**src/rtl/cci_rd_req_scheduler.sv**
```systemverilog
// cci_rd_req_scheduler: credit-throttled c0 line-read sequencer for a CCI-P copy/filter AFU.
// Optional statistics counters are built only when CCI_RD_SCHED_STATS_EN is defined.
module cci_rd_req_scheduler #(
    parameter int ADDR_WIDTH      = 42,
    parameter int CNT_WIDTH       = 32,
    parameter int MDATA_WIDTH     = 16,
    parameter int MAX_OUTSTANDING = 62
) (
    input  logic                   Clk,
    input  logic                   Resetb,
    input  logic                   start,
    input  logic                   abort,
    input  logic [ADDR_WIDTH-1:0]  src_addr,
    input  logic [CNT_WIDTH-1:0]   num_lines,
    input  logic                   c0TxAlmFull,
    input  logic                   c1TxAlmFull,
    input  logic                   wr_fifo_almFull,
    input  logic                   wr_rsp_valid,
    input  logic [1:0]             wr_rsp_cl_num,
    output logic                   rd_req_valid,
    output logic [ADDR_WIDTH-1:0]  rd_req_addr,
    output logic [MDATA_WIDTH-1:0] rd_req_mdata,
    output logic                   busy,
    output logic                   done,
    output logic [CNT_WIDTH-1:0]   lines_issued,
    output logic [7:0]             outstanding,
    output logic                   err,
    output logic [31:0]            stall_cycles,
    output logic [63:0]            run_cycles
);
    localparam logic [7:0] MAX_OUT = 8'(MAX_OUTSTANDING);

    typedef enum logic [1:0] {IDLE, RUN, DRAIN, DONE} state_t;
    state_t state, state_nxt;

    logic [CNT_WIDTH-1:0]  idx, n_lines;
    logic [ADDR_WIDTH-1:0] base;
    logic                  accept, pending, issue, retire_en, under;
    logic [2:0]            retire_lines;
    logic [8:0]            out_sum;
    logic [7:0]            out_nxt;

    assign accept    = state == IDLE && start;
    assign pending   = idx < n_lines;
    assign issue     = state == RUN && !abort && pending && !c0TxAlmFull && !c1TxAlmFull
                       && !wr_fifo_almFull && outstanding < MAX_OUT;
    assign retire_en = wr_rsp_valid && (state == RUN || state == DRAIN);
    // cl_num 2 is illegal; it still retires one line so the credit count stays conservative
    assign retire_lines = !retire_en ? 3'd0 : wr_rsp_cl_num == 2'd3 ? 3'd4 :
                          wr_rsp_cl_num == 2'd1 ? 3'd2 : 3'd1;
    assign out_sum   = {1'b0, outstanding} + {8'd0, issue};
    assign under     = out_sum < {6'd0, retire_lines};
    assign out_nxt   = under ? 8'd0 : 8'(out_sum - {6'd0, retire_lines});

    assign busy         = state != IDLE;
    assign done         = state == DONE;
    assign lines_issued = idx;

    always_comb begin
        state_nxt = state;
        case (state)
            IDLE:    state_nxt = start ? (num_lines == '0 ? DONE : RUN) : IDLE;
            RUN:     state_nxt = (abort || !pending) ? ((!abort && outstanding == 8'd0) ? DONE : DRAIN) : RUN;
            DRAIN:   state_nxt = outstanding == 8'd0 ? DONE : DRAIN;
            default: state_nxt = IDLE;
        endcase
    end

    always_ff @(posedge Clk or negedge Resetb) begin
        if (!Resetb) begin
            state        <= IDLE;
            idx          <= '0;
            n_lines      <= '0;
            base         <= '0;
            outstanding  <= 8'd0;
            err          <= 1'b0;
            rd_req_valid <= 1'b0;
            rd_req_addr  <= '0;
            rd_req_mdata <= '0;
        end else begin
            state        <= state_nxt;
            rd_req_valid <= issue;
            if (accept) begin
                base        <= src_addr;
                n_lines     <= num_lines;
                idx         <= '0;
                outstanding <= 8'd0;
                err         <= 1'b0;
            end else begin
                if (issue) begin
                    rd_req_addr  <= base + ADDR_WIDTH'(idx);
                    rd_req_mdata <= idx[MDATA_WIDTH-1:0];
                    idx          <= idx + 1'b1;
                end
                outstanding <= out_nxt;
                if (retire_en && (under || wr_rsp_cl_num == 2'd2))
                    err <= 1'b1;
            end
        end
    end

`ifdef CCI_RD_SCHED_STATS_EN
    always_ff @(posedge Clk or negedge Resetb) begin
        if (!Resetb) begin
            stall_cycles <= '0;
            run_cycles   <= '0;
        end else if (accept) begin
            stall_cycles <= '0;
            run_cycles   <= '0;
        end else begin
            if (state == RUN && pending && !issue && stall_cycles != '1)
                stall_cycles <= stall_cycles + 1'b1;
            if (state == RUN || state == DRAIN)
                run_cycles <= run_cycles + 1'b1;
        end
    end
`else
    assign stall_cycles = '0;
    assign run_cycles   = '0;
`endif

endmodule

```
**config.mk**
```make
export PLATFORM = ihp-sg13g2
export DESIGN_NAME = cci_rd_req_scheduler
export DESIGN_NICKNAME = d
export VERILOG_FILES = /design/src/rtl/cci_rd_req_scheduler.sv
export SDC_FILE = /design/constraint.sdc
export NUM_CORES = 1
export LEC_CHECK = 0
export BUFFER_PORTS_ARGS = -buffer_cell sg13g2_buf_1
export CAP_MARGIN = 20
export CORE_ASPECT_RATIO = 1.5
export CORE_MARGIN = 18
export CORE_UTILIZATION = 60
export DETAILED_ROUTE_END_ITERATION = 12
export GPL_ROUTABILITY_DRIVEN = 1
export PLACE_DENSITY = 0.88
export SETUP_SLACK_MARGIN = 0.3
export SLEW_MARGIN = 20
export SYNTH_ARGS = -nofsm -noshare
export SYNTH_HDL_FRONTEND = slang
export SYNTH_SLANG_ARGS = --single-unit
```
**constraint.sdc**
```tcl
create_clock -name Clk -period 6.1 [get_ports Clk]
set_input_delay 0.915 -clock Clk [delete_from_list [all_inputs] [get_ports Clk]]
set_output_delay 0.915 -clock Clk [all_outputs]
set_load 0.01 [all_outputs]
```
Word level (Yosys, flattened, before mapping)
Index checks and enable logic that the tools add are counted.
{ "totals": {"register_bits": 176, "input_bits": 84, "out_inout_bits": 198} }
{ "op_classes": {"n_addsub": 4, "order_cmp": 3, "eq_ne": 6, "mux": 15, "bitwise_logic": 1, "n_reduce_logical": 25} }
{ "op_table": {"columns": ["operator", "n"], "rows": [
  ["2-to-1 mux 32 bit", 2],
  ["adder 42 x 32 -> 42 bit", 1],
  ["adder 32 x 1 -> 32 bit, second input constant", 1],
  ["logical NOT 32 bit", 1],
  ["< comparator 32 bit", 1],
  ["2-to-1 mux 8 bit", 2],
  ["logical AND 1 bit", 10],
  ["adder 8 x 1 -> 9 bit", 1],
  ["< comparator 9 x 3 -> 1 bit", 1],
  ["equality test 2 bit, second input constant", 4],
  ["logical NOT 8 bit", 1],
  ["< comparator 8 x 6 -> 1 bit, second input constant", 1],
  ["2-to-1 mux 2 bit", 4],
  ["subtractor 8 x 3 -> 8 bit", 1],
  ["2-to-1 mux 3 bit", 2],
  ["case mux 2 bit (3 select lines)", 1],
  ["nonzero test 2 bit", 3],
  ["logical NOT 1 bit", 5],
  ["equality test 2 x 1 -> 1 bit, second input constant", 2],
  ["2-to-1 mux 1 bit", 4],
  ["logical OR 1 bit", 3],
  ["logical NOT 2 bit", 1],
  ["AND reduction 2 bit", 1],
  ["inverter 1 bit", 1]
]} }

Longest topological paths before layout
Gate-level depths: netlist of run 1.
{ "depth": {"depth_word": 13, "mapped_depth": 15, "mapped_depth_nobuf": 12} }

Worst setup path after synthesis of run 1
OpenSTA, ideal clock, no wires.
{ "synth_timing": {"path_kind": "input-to-reg", "startpoint": "input port c1TxAlmFull", "endpoint": "register idx[5], in the netlist lines_issued[5]", "setup_time_ps": 124, "arrival_ps": 1961, "slack_ps": 4015, "cell_stages": 9, "n_path_buf": 2, "path_cell_list": "nor4_1 o21ai_1 nor2_1 nand4_1 buf_2 buf_4 nor4_1 xnor2_1 nor2_1"} }
{ "synth_between": {"elab_chain_len": 5} }
{ "synth_lines": {"columns": ["element", "line", "text"], "rows": [
  ["start: declaration", "16", "input logic c1TxAlmFull,"],
  ["logical NOT 1 bit", "45", "assign issue = state == RUN && !abort && pending && !c0TxAlmFull && !c1TxAlmFull"],
  ["logical AND 1 bit", "45", null],
  ["logical AND 1 bit (2 in series)", "46", "&& !wr_fifo_almFull && outstanding < MAX_OUT;"],
  ["nonzero test 2 bit (no line)", null, null],
  ["end signal: assignment", "93", "idx <= idx + 1'b1;"],
  ["end: declaration", "36", "logic [CNT_WIDTH-1:0] idx, n_lines;"]
]} }
No other way between the ends.
A chain may end at the register's enable or synchronous reset.

Final worst setup path of run 1
{ "layout_timing": {"startpoint": "register idx[10], in the netlist lines_issued[10]", "endpoint": "register rd_req_addr[4]"} }
{ "layout_between": {"elab_chain_len": 7} }
{ "layout_lines": {"columns": ["element", "line", "text"], "rows": [
  ["< comparator 32 bit", "44", "assign pending = idx < n_lines;"],
  ["logical AND 1 bit (3 in series)", "45", null],
  ["logical AND 1 bit (2 in series)", "46", null],
  ["AND reduction 2 bit (no line)", null, null],
  ["end signal: assignment", "91", "rd_req_addr <= base + ADDR_WIDTH'(idx);"],
  ["end: declaration", "21", "output logic [ADDR_WIDTH-1:0] rd_req_addr,"]
]} }
No other way between the ends.

==> metrics.txt, run 1 <==
status=finished with violations; failing checks=max-fanout violations; max-slew violation count=0; Resize count post-CTS=0; H-tree levels=5; crit share post-route=0.464; Num Clock Sinks=176; first-pass detailed-route iteration total=5; crit-path max cell delay=approximately 260 ps; post-synthesis register bit count=176; Fmax=0.353 GHz; Cells after Synth=around 1300; clk root buf=buf_8; GPL Wtd Cong=0.619; most numerous cell in the Yosys netlist=dfrbpq_1; sequential area share after synthesis=0.434; PortBufs=approximately 190; max-fanout violation count=1; Leak Pwr=767 nW; critical path, cell by cell=buf_1 -> nand2b_1 -> nand4_1 -> nor2b_1 -> a221oi_1 -> a221oi_1 -> o21ai_1 -> a21o_1 -> nand3b_1 -> buf_1 -> buf_1 -> buf_1 -> buf_1 -> nand2_1 -> o21ai_1; synth cell count leaders=176 x dfrbpq_1, 157 x buf_1, 148 x o21ai_1; layout cell share with drive strength beyond 1=0.0390; Layout Nets=around 1600; Hold WC Path Type=reg2reg; Buf/Inv on CP=5; pwr/cell area=around 200 mW/mm^2; pre-CTS WS=3250 ps; Antenna Nets Post-Route=0; most common flop cell mapped by yosys=dfrbpq_1; WL per Instance=27.9 um; pin count of the biggest net entering global routing=17; Crit Path Max Fanout=8; synth unique cells=37; unrepaired setup endpoints after global routing=false; final setup TNS=0 ps; final total power=4.48 mW; die height=259 um; Initial Utilization=0.611; Post-DP Area=approximately 0.021 sq mm; row count=58; initial DRC count=836; Finished Cell Area=0.0225 sq mm; Synth area leader=dfrbpq_1; maximum VDD drop=3.41 mV; initial antenna violation count=0; Post-CTS Setup Bufs=0; Ys Warns=1; Tapcells=0; remaining global-route overflow=0; Avg Synthesized Cell Area=15.1 sq um; Worst Setup End Kind=register; Metal3 WL=19300 um; Die W=185 um; crit path DAT=3060 ps; Period minus WS final=2830 ps; hold_buf cts=0; DRT Wirelength=43700 um; DRC errors left=0; num ports=roughly 280; setup ws final=between 3000 and 4000 ps; die area=between 0.04 and 0.05 sq mm; Antenna Cells=0; Finish-stage setup viols=0; DRT Metal2 WL=21400 um; layout overhead on the synthesized area=13.2%; Yosys top cell area share=0.434; core area=0.0325 sq mm; Hold Fails Final Rpt=0; Max Cap Viol=0; CP startpoint kind=register; vias in the first global route=9549; HPWL Detailed=34700 um; clock skew=11.6 ps; DR WL Metal4=approximately 3000 um; Final Non-Filler Cells=1565; Synth Cell Area=between 0.015 and 0.02 sq mm; slowest stage cell, crit path=dfrbpq_1; critical path's most frequent cell=buf_1; clk buf depth=3; Worst-Skew Late Latency=370 ps; Clock transition at path regs=30 ps; GR Util All Layers=0.121; Area contributors post-synth=dfrbpq_1 43%, xnor2_1 6.8%, o21ai_1 6.8%, buf_1 5.7%, mux2_1 5.6%; Max-slew headroom=0.804; cell count after placement=1500; first-pass GRT wire length=roughly 67000 um; CP delay by family, top=buffers and inverters; Worst-Margin Slew=approximately 490 ps; CTS tree=done; Critical Path RT=6330 ps; via count=9808; TritonCTS Buffers=49; Vias/cell=6.27; crit path kind=reg2reg
metrics by stage:
step                      hold slack (ps)  utilization
after floorplan                       280            -
after CTS                             281        0.692
after detailed placement              274        0.643
final                                 277        0.692
after global routing                  287        0.692
after global placement                270        0.643
layer usage:
layer   share of wire  track usage  vias to the layer above
Metal3           0.44        0.180                      440
Metal4          0.068      0.00928                        2
Metal1              -            -                     4847
Metal2           0.49        0.310                     4519
Metal5        0.00044            0                        -
cell families after synthesis:
family,synth area share
and+or+nand+nor,0.198
buffers and inverters,0.108
AOI/OAI and AO/OA,0.119
DFF,0.434
xor gates and xnor gates,0.0840
muxes,0.0557
other,0.000365
cells in the final DEF, fill, tap and decap left out, drive strengths merged, types with 17 or more instances in the layout:
cell and instances:
nand3 26, a21oi 39, nor3 42, nand2b 23
nor2b 20, nand4 24, nor4 30, nand2 132
nor2 99, xor2 22, buf 342, inv 83
and2 19, a221oi 19, xnor2 93, dfrbpq 176
mux2 61, o21ai 148, a21o 17, tielo 96
report_power, final:
part | internal [mW] | switching (mW)
sequential | 2.09 | 0.238
combinational | 0.449 | 0.533
clock | 0.786 | 0.383
worst reg2reg max path: cells and delay by family (launching register included):
| family | cells | stage delay (ps) |
|---|---|---|
| buffers and inverters | 5 | 1010 |
| and+or+nand+nor | 5 | 730 |
| AOI/OAI and AO/OA | 5 | 670 |
| DFF | 1 | 260 |
registers in the layout, indices dropped and copies added (netlist names):
register,flops
base,42
err,1
lines_issued,32
n_lines,32
outstanding,8
rd_req_addr,42
rd_req_mdata,16
rd_req_valid,1
state,2
path summary, 6_finish.rpt:
kind                                       start  cells past startpoint  slack (ps)               to
worst max-delay path            lines_issued[10]                     15        3270   rd_req_addr[4]
worst min-delay path             rd_req_addr[10]                      2         280  rd_req_addr[10]
worst max register to register  lines_issued[10]                     15        3270   rd_req_addr[4]
worst min register to register   rd_req_addr[10]                      2         280  rd_req_addr[10]
max in group asynchronous                 Resetb                      6        3970       n_lines[8]
min in group asynchronous                 Resetb                      1         770      n_lines[31]
cell type report:
type	count	area, sq um
inverters	67	368
clock buffers	49	1500
multi-input cells	868	9080
repair buffers	293	2130
tie cells	96	697
fillers	1513	10000
clock inverters	16	87.1
flip-flops and latches	176	8620
Note: power is estimated with default switching activity, not from simulation.
==> run 2, diff against run 1 <==
--- a/config.mk
+++ b/config.mk
@@ -9,10 +9,10 @@
 export CAP_MARGIN = 20
 export CORE_ASPECT_RATIO = 1.5
 export CORE_MARGIN = 18
-export CORE_UTILIZATION = 60
+export CORE_UTILIZATION = 50
 export DETAILED_ROUTE_END_ITERATION = 12
 export GPL_ROUTABILITY_DRIVEN = 1
-export PLACE_DENSITY = 0.88
+export PLACE_DENSITY = 0.78
 export SETUP_SLACK_MARGIN = 0.3
 export SLEW_MARGIN = 20
 export SYNTH_ARGS = -nofsm -noshare
==> constraint.sdc (replaced) <==
create_clock -name Clk -period 2.3 [get_ports Clk]
set_input_delay 0.345 -clock Clk [delete_from_list [all_inputs] [get_ports Clk]]
set_output_delay 0.345 -clock Clk [all_outputs]
set_load 0.01 [all_outputs]
==> metrics.txt, run 2 (same netlist as run 1, synthesis figures left out) <==
crit-path max cell delay=200 ps; Max-slew headroom=0.799; Worst R2R Start=lines_issued[0]; H-tree levels=5; hold path startpoint=src_addr[37]; Crit Path Max Fanout=7; cell count after placement=1529; via count=between 10000 and 15000; Net Sw Power=slightly above 3 mW; CTS tree=done; Period minus WS final=2130 ps; crit path from=lines_issued[0]; DRC errors left=0; Max Cap Viol=0; clk buf depth=3; Hold WC Path Type=in2reg; vias in the first global route=9540; Sw Ratio=0.258; row count=64; pin count of the biggest net entering global routing=17; Fmax=between 0.4 and 0.5 GHz; GR Util All Layers=0.107; FILL cells=between 1500 and 2000; combinational power share=0.231; status=finished with violations; layout cell share with drive strength beyond 1=0.121; first-pass GRT wire length=a little under 70000 um; Regs by FF count=base: 42 flops, rd_req_addr: 42 flops; die area=0.0557 sq mm; Num Clock Sinks=176; num ports=~280; Hold Fails Final Rpt=0; remaining global-route overflow=0; commonest non-fill, non-tap cells in the layout=325 x buf_1, 160 x dfrbpq_1, 148 x o21ai_1; reg2reg end=lines_issued[23]; Leak Pwr=about 1100 nW; Layout Nets=1733; TritonCTS Buffers=49; pre-CTS WS=21.9 ps; clk root buf=buf_8; Worst-Skew Late Latency=370 ps; Vias/cell=6.15; DRT Wirelength=47200 um; Worst Hold Depth=3; initial DRC count=882; WL per Instance=28.4 um; max-slew violation count=0; Int Power=approximately 8.9 mW; die height=280 um; Finished Cell Area=between 0.02 and 0.025 sq mm; HPWL Detailed=~37000 um; CP startpoint kind=register; GPL Wtd Cong=0.608; crit path DAT=2380 ps; crit path kind=reg2reg; failing checks=max-fanout violations; maximum VDD drop=roughly 12 mV; slowest stage cell, crit path=nor4_2; Initial Utilization=0.506; Die W=199 um; unrepaired setup endpoints after global routing=true; Finish-stage setup viols=0; R2R Setup Slk=170 ps; sequential power share=0.513; commonest non-fill, non-tap cell in the layout=buf_1; reg2reg path depth=15; Antenna Nets Post-Route=0; Worst Setup End Kind=register; initial antenna violation count=0; layout overhead on the synthesized area=23.3%; pwr/cell area=492 mW/mm^2; crit share post-route=0.927; final setup TNS=0 ps; Clock transition at path regs=30 ps; max-fanout violation count=1; core area=0.0392 sq mm; PortBufs=185; Hold WS=135 ps; clock skew=7.18 ps; critical path, cell by cell=buf_2 -> nand2b_1 -> o21ai_1 -> a22oi_1 -> o21ai_1 -> a221oi_1 -> o21ai_1 -> a21o_2 -> nand4_1 -> buf_2 -> buf_8 -> buf_16 -> nor4_2 -> xnor2_1 -> nor2_1; Clk pwr share=0.256; Tapcells=0; final core occ=0.624; Post-DP Area=0.0212 sq mm; hold worst-path end=base[37]; Critical Path RT=2550 ps; first-pass detailed-route iteration total=5; Final Non-Filler Cells=1663; critical path's most frequent cell=o21ai_1; final total power=12.1 mW; Antenna Cells=0; Worst-Margin Slew=between 500 and 600 ps; setup ws final=between 150 and 200 ps
==> run 2: cell count changes in the layout (fill, tap and decap cells not counted), moves of 12 or more <==
cell      before  now
dfrbpq_2       0   16
nor3_2         0   17
dfrbpq_1     176  160
buf_2          0   31
nor4_1        26   14
nor3_1        42   25
buf_8         33   51
nor4_2         4   16
buf_1        293  325
buf_16        16   30
==> run 2: critical path: cells and delay by family (launching register included) <==
kind	cells	cell delay, ps
AND/OR/NAND/NOR	4	490
AO/OA/AOI/OAI	6	790
buffers and inverters	4	390
XOR/XNOR	1	150
flip-flops	1	190
==> run 2: area by class of cell <==
type / instances / area (sq um) / area share
multi-input combinational: 868 / 9440 / 0.385
sequential: 176 / 8650 / 0.353
timing repair buffer: 391 / 3740 / 0.153
clock buffer: 49 / 1500 / 0.0614
tie: 96 / 697 / 0.0284
inverter: 67 / 374 / 0.0153
clock inverter: 16 / 87.1 / 0.00355
==> run 2: metal layers <==
metal	GRT usage	up-vias	part of all wire	routed length [um]
Metal5	0	-	0.0026	124
Metal4	0.000159	15	0.064	3020
Metal3	0.160	451	0.43	20100
Metal2	0.280	4718	0.51	23900
Metal1	-	5048	-	-
==> run 2: what timing repair did <==
action,in CTS,in global routing
setup buffers,27,42
pin swaps,29,89
hold buffers,0,0
setup endpoints to repair,90,91
gates resized for setup,21,134
==> run 2: worst max-delay path by stage <==
stage / cells after the start / endpoint / slack (ps)
after global routing: 15 / lines_issued[23] / 40
after CTS: 13 / rd_req_addr[24] / 280
after global placement: 13 / lines_issued[30] / 60
final: 15 / lines_issued[23] / 170
after floorplan: 14 / rd_req_addr[39] / 330
after detailed placement: 13 / lines_issued[30] / 20
==> run 2: power by group through the flow <==
| stage | Clock (mW) | Sequential (mW) | Combinational (mW) |
|---|---|---|---|
| 2_1_floorplan | 0 | 5.93 | 2.11 |
| 3_3_place_gp | 0 | 6.17 | 2.50 |
| 3_5_place_dp | 0 | 6.21 | 2.57 |
| 4_1_cts | 3.11 | 6.18 | 2.62 |
| 5_1_grt | 3.25 | 6.30 | 3.07 |
| 6_report | 3.08 | 6.19 | 2.78 |
==> run 3, diff against run 2 <==
--- a/config.mk
+++ b/config.mk
@@ -9,10 +9,10 @@
 export CAP_MARGIN = 20
 export CORE_ASPECT_RATIO = 1.5
 export CORE_MARGIN = 18
-export CORE_UTILIZATION = 50
+export CORE_UTILIZATION = 60
 export DETAILED_ROUTE_END_ITERATION = 12
 export GPL_ROUTABILITY_DRIVEN = 1
-export PLACE_DENSITY = 0.78
+export PLACE_DENSITY = 0.88
 export SETUP_SLACK_MARGIN = 0.3
 export SLEW_MARGIN = 20
 export SYNTH_ARGS = -nofsm -noshare
==> constraint.sdc (replaced) <==
create_clock -name Clk -period 2.6 [get_ports Clk]
set_input_delay 0.39 -clock Clk [delete_from_list [all_inputs] [get_ports Clk]]
set_output_delay 0.39 -clock Clk [all_outputs]
set_load 0.01 [all_outputs]
==> metrics.txt, run 3 (same netlist as run 1, synthesis figures left out) <==
CTS tree=done; crit share post-route=0.895; Period minus WS final=2330 ps; clock skew=9.44 ps; failing checks=max-fanout violations; Hold Fails Final Rpt=0; Crit Path Max Fanout=8; PortBufs=185; clk buf depth=3; DR WL Metal4=3770 um; Vias/cell=6.32; Worst Setup End Kind=register; status=finished with violations; maximum VDD drop=5.30 mV; layout overhead on the synthesized area=15.2%; Worst-Skew Late Latency=370 ps; Worst-Margin Slew=approximately 400 ps; hold_buf cts=0; initial antenna violation count=0; Hold WC Path Type=in2reg; unrepaired setup endpoints after global routing=false; Tapcells=0; Metal3 WL=19800 um; GPL Wtd Cong=0.620; remaining global-route overflow=0; pin count of the biggest net entering global routing=17; final setup TNS=0 ps; Initial Utilization=0.611; commonest non-fill, non-tap cells in the layout=314 x buf_1, 169 x dfrbpq_1, 148 x o21ai_1; Antenna Cells=0; initial DRC count=1003; Num Clock Sinks=176; Worst Hold Depth=3; WL per Instance=28.6 um; Fmax=0.430 GHz; Max Cap Viol=0; Storage cell area=0.00863 sq mm; DRT Wirelength=between 40000 and 50000 um; Critical Path RT=2850 ps; reg2reg path depth=14; setup ws final=273 ps; vias in the first global route=9594; Finish-stage setup viols=0; first-pass GRT wire length=69200 um; die area=approximately 0.048 sq mm; CP startpoint kind=register; Layout Nets=1678; Clock transition at path regs=30 ps; area of the multi-input gates=a little over 0.009 sq mm; Regs by FF count=base: 42 flops, rd_req_addr: 42 flops; pwr/cell area=463 mW/mm^2; DRC errors left=0; DR top layer=Metal5; core area=0.0325 sq mm; first-pass detailed-route iteration total=5; max-fanout violation count=1; crit path kind=reg2reg; row count=between 50 and 60; max-slew violation count=0; commonest non-fill, non-tap cell in the layout=buf_1; TritonCTS Buffers=49; pre-CTS WS=~180 ps; crit path DAT=approximately 2600 ps; H-tree levels=5; HPWL Detailed=35700 um; GR Util All Layers=0.127; Hold WS=179 ps; Die W=185 um; FILL cells=between 1000 and 1500; Antenna Nets Post-Route=0; DRT Metal2 WL=22500 um; layout cell share with drive strength beyond 1=0.0572; Leak Pwr=758 nW; clk root buf=buf_8; die height=259 um; via count=around 10000; num ports=about 280; Max-slew headroom=0.840
-- run 3: worst max-delay path, cell delays in order, from the launching register on --
cell and delay, ps:
dfrbpq_2 240, buf_1 140, nor2b_1 150, nand2_1 80
a22oi_1 120, a221oi_1 60, a21oi_1 110, a21oi_1 130
a21o_2 210, buf_1 130, a22oi_1 210, nand3_1 220
o21ai_1 160, buf_2 150, nor3_1 60
-- run 3: repair_timing --
item | CTS | global route
pin swaps | 7 | 18
cloned | 0 | 0
setup buffers | 10 | 18
endpoints found under the setup margin | 43 | 53
gates resized for setup | 1 | 19
-- run 3: final cells by class --
| type | instances | area share |
|---|---|---|
| multi-input combinational | 868 | 0.397 |
| sequential | 176 | 0.377 |
| timing repair buffer | 336 | 0.109 |
| clock buffer | 49 | 0.0657 |
| tie | 96 | 0.0304 |
| inverter | 67 | 0.0161 |
| clock inverter | 16 | 0.00381 |
-- run 3: path summary, 6_finish.rpt --
kind | startpoint | end | slack, ps
worst max-delay path | lines_issued[12] | outstanding[3] | 270
worst min register to register | rd_req_addr[6] | rd_req_addr[6] | 280
max in group asynchronous | Resetb | rd_req_addr[35] | 1520
worst max register to register | lines_issued[12] | outstanding[3] | 270
worst min-delay path | src_addr[30] | base[30] | 180
min in group asynchronous | Resetb | lines_issued[29] | 330
-- run 3: stage by stage --
step	instances	utilization	power [mW]	area, sq um
after floorplan	1410	-	7.12	20600
after global placement	1515	0.647	7.64	21000
after detailed placement	1515	0.647	7.76	21000
after CTS	1590	0.698	10.5	22700
after global routing	1608	0.704	11.0	22900
final	1608	0.704	10.6	22900
-- run 3: power by group --
part	switching (mW)	internal, mW
Combinational	1.29	1.08
Clock	0.901	1.84
Sequential	0.575	4.90
-- run 3: layer usage --
metal	vias to the layer above	global-route usage
Metal3	532	0.185
Metal1	4929	-
Metal5	-	0
Metal2	4697	0.330
Metal4	8	0.00844
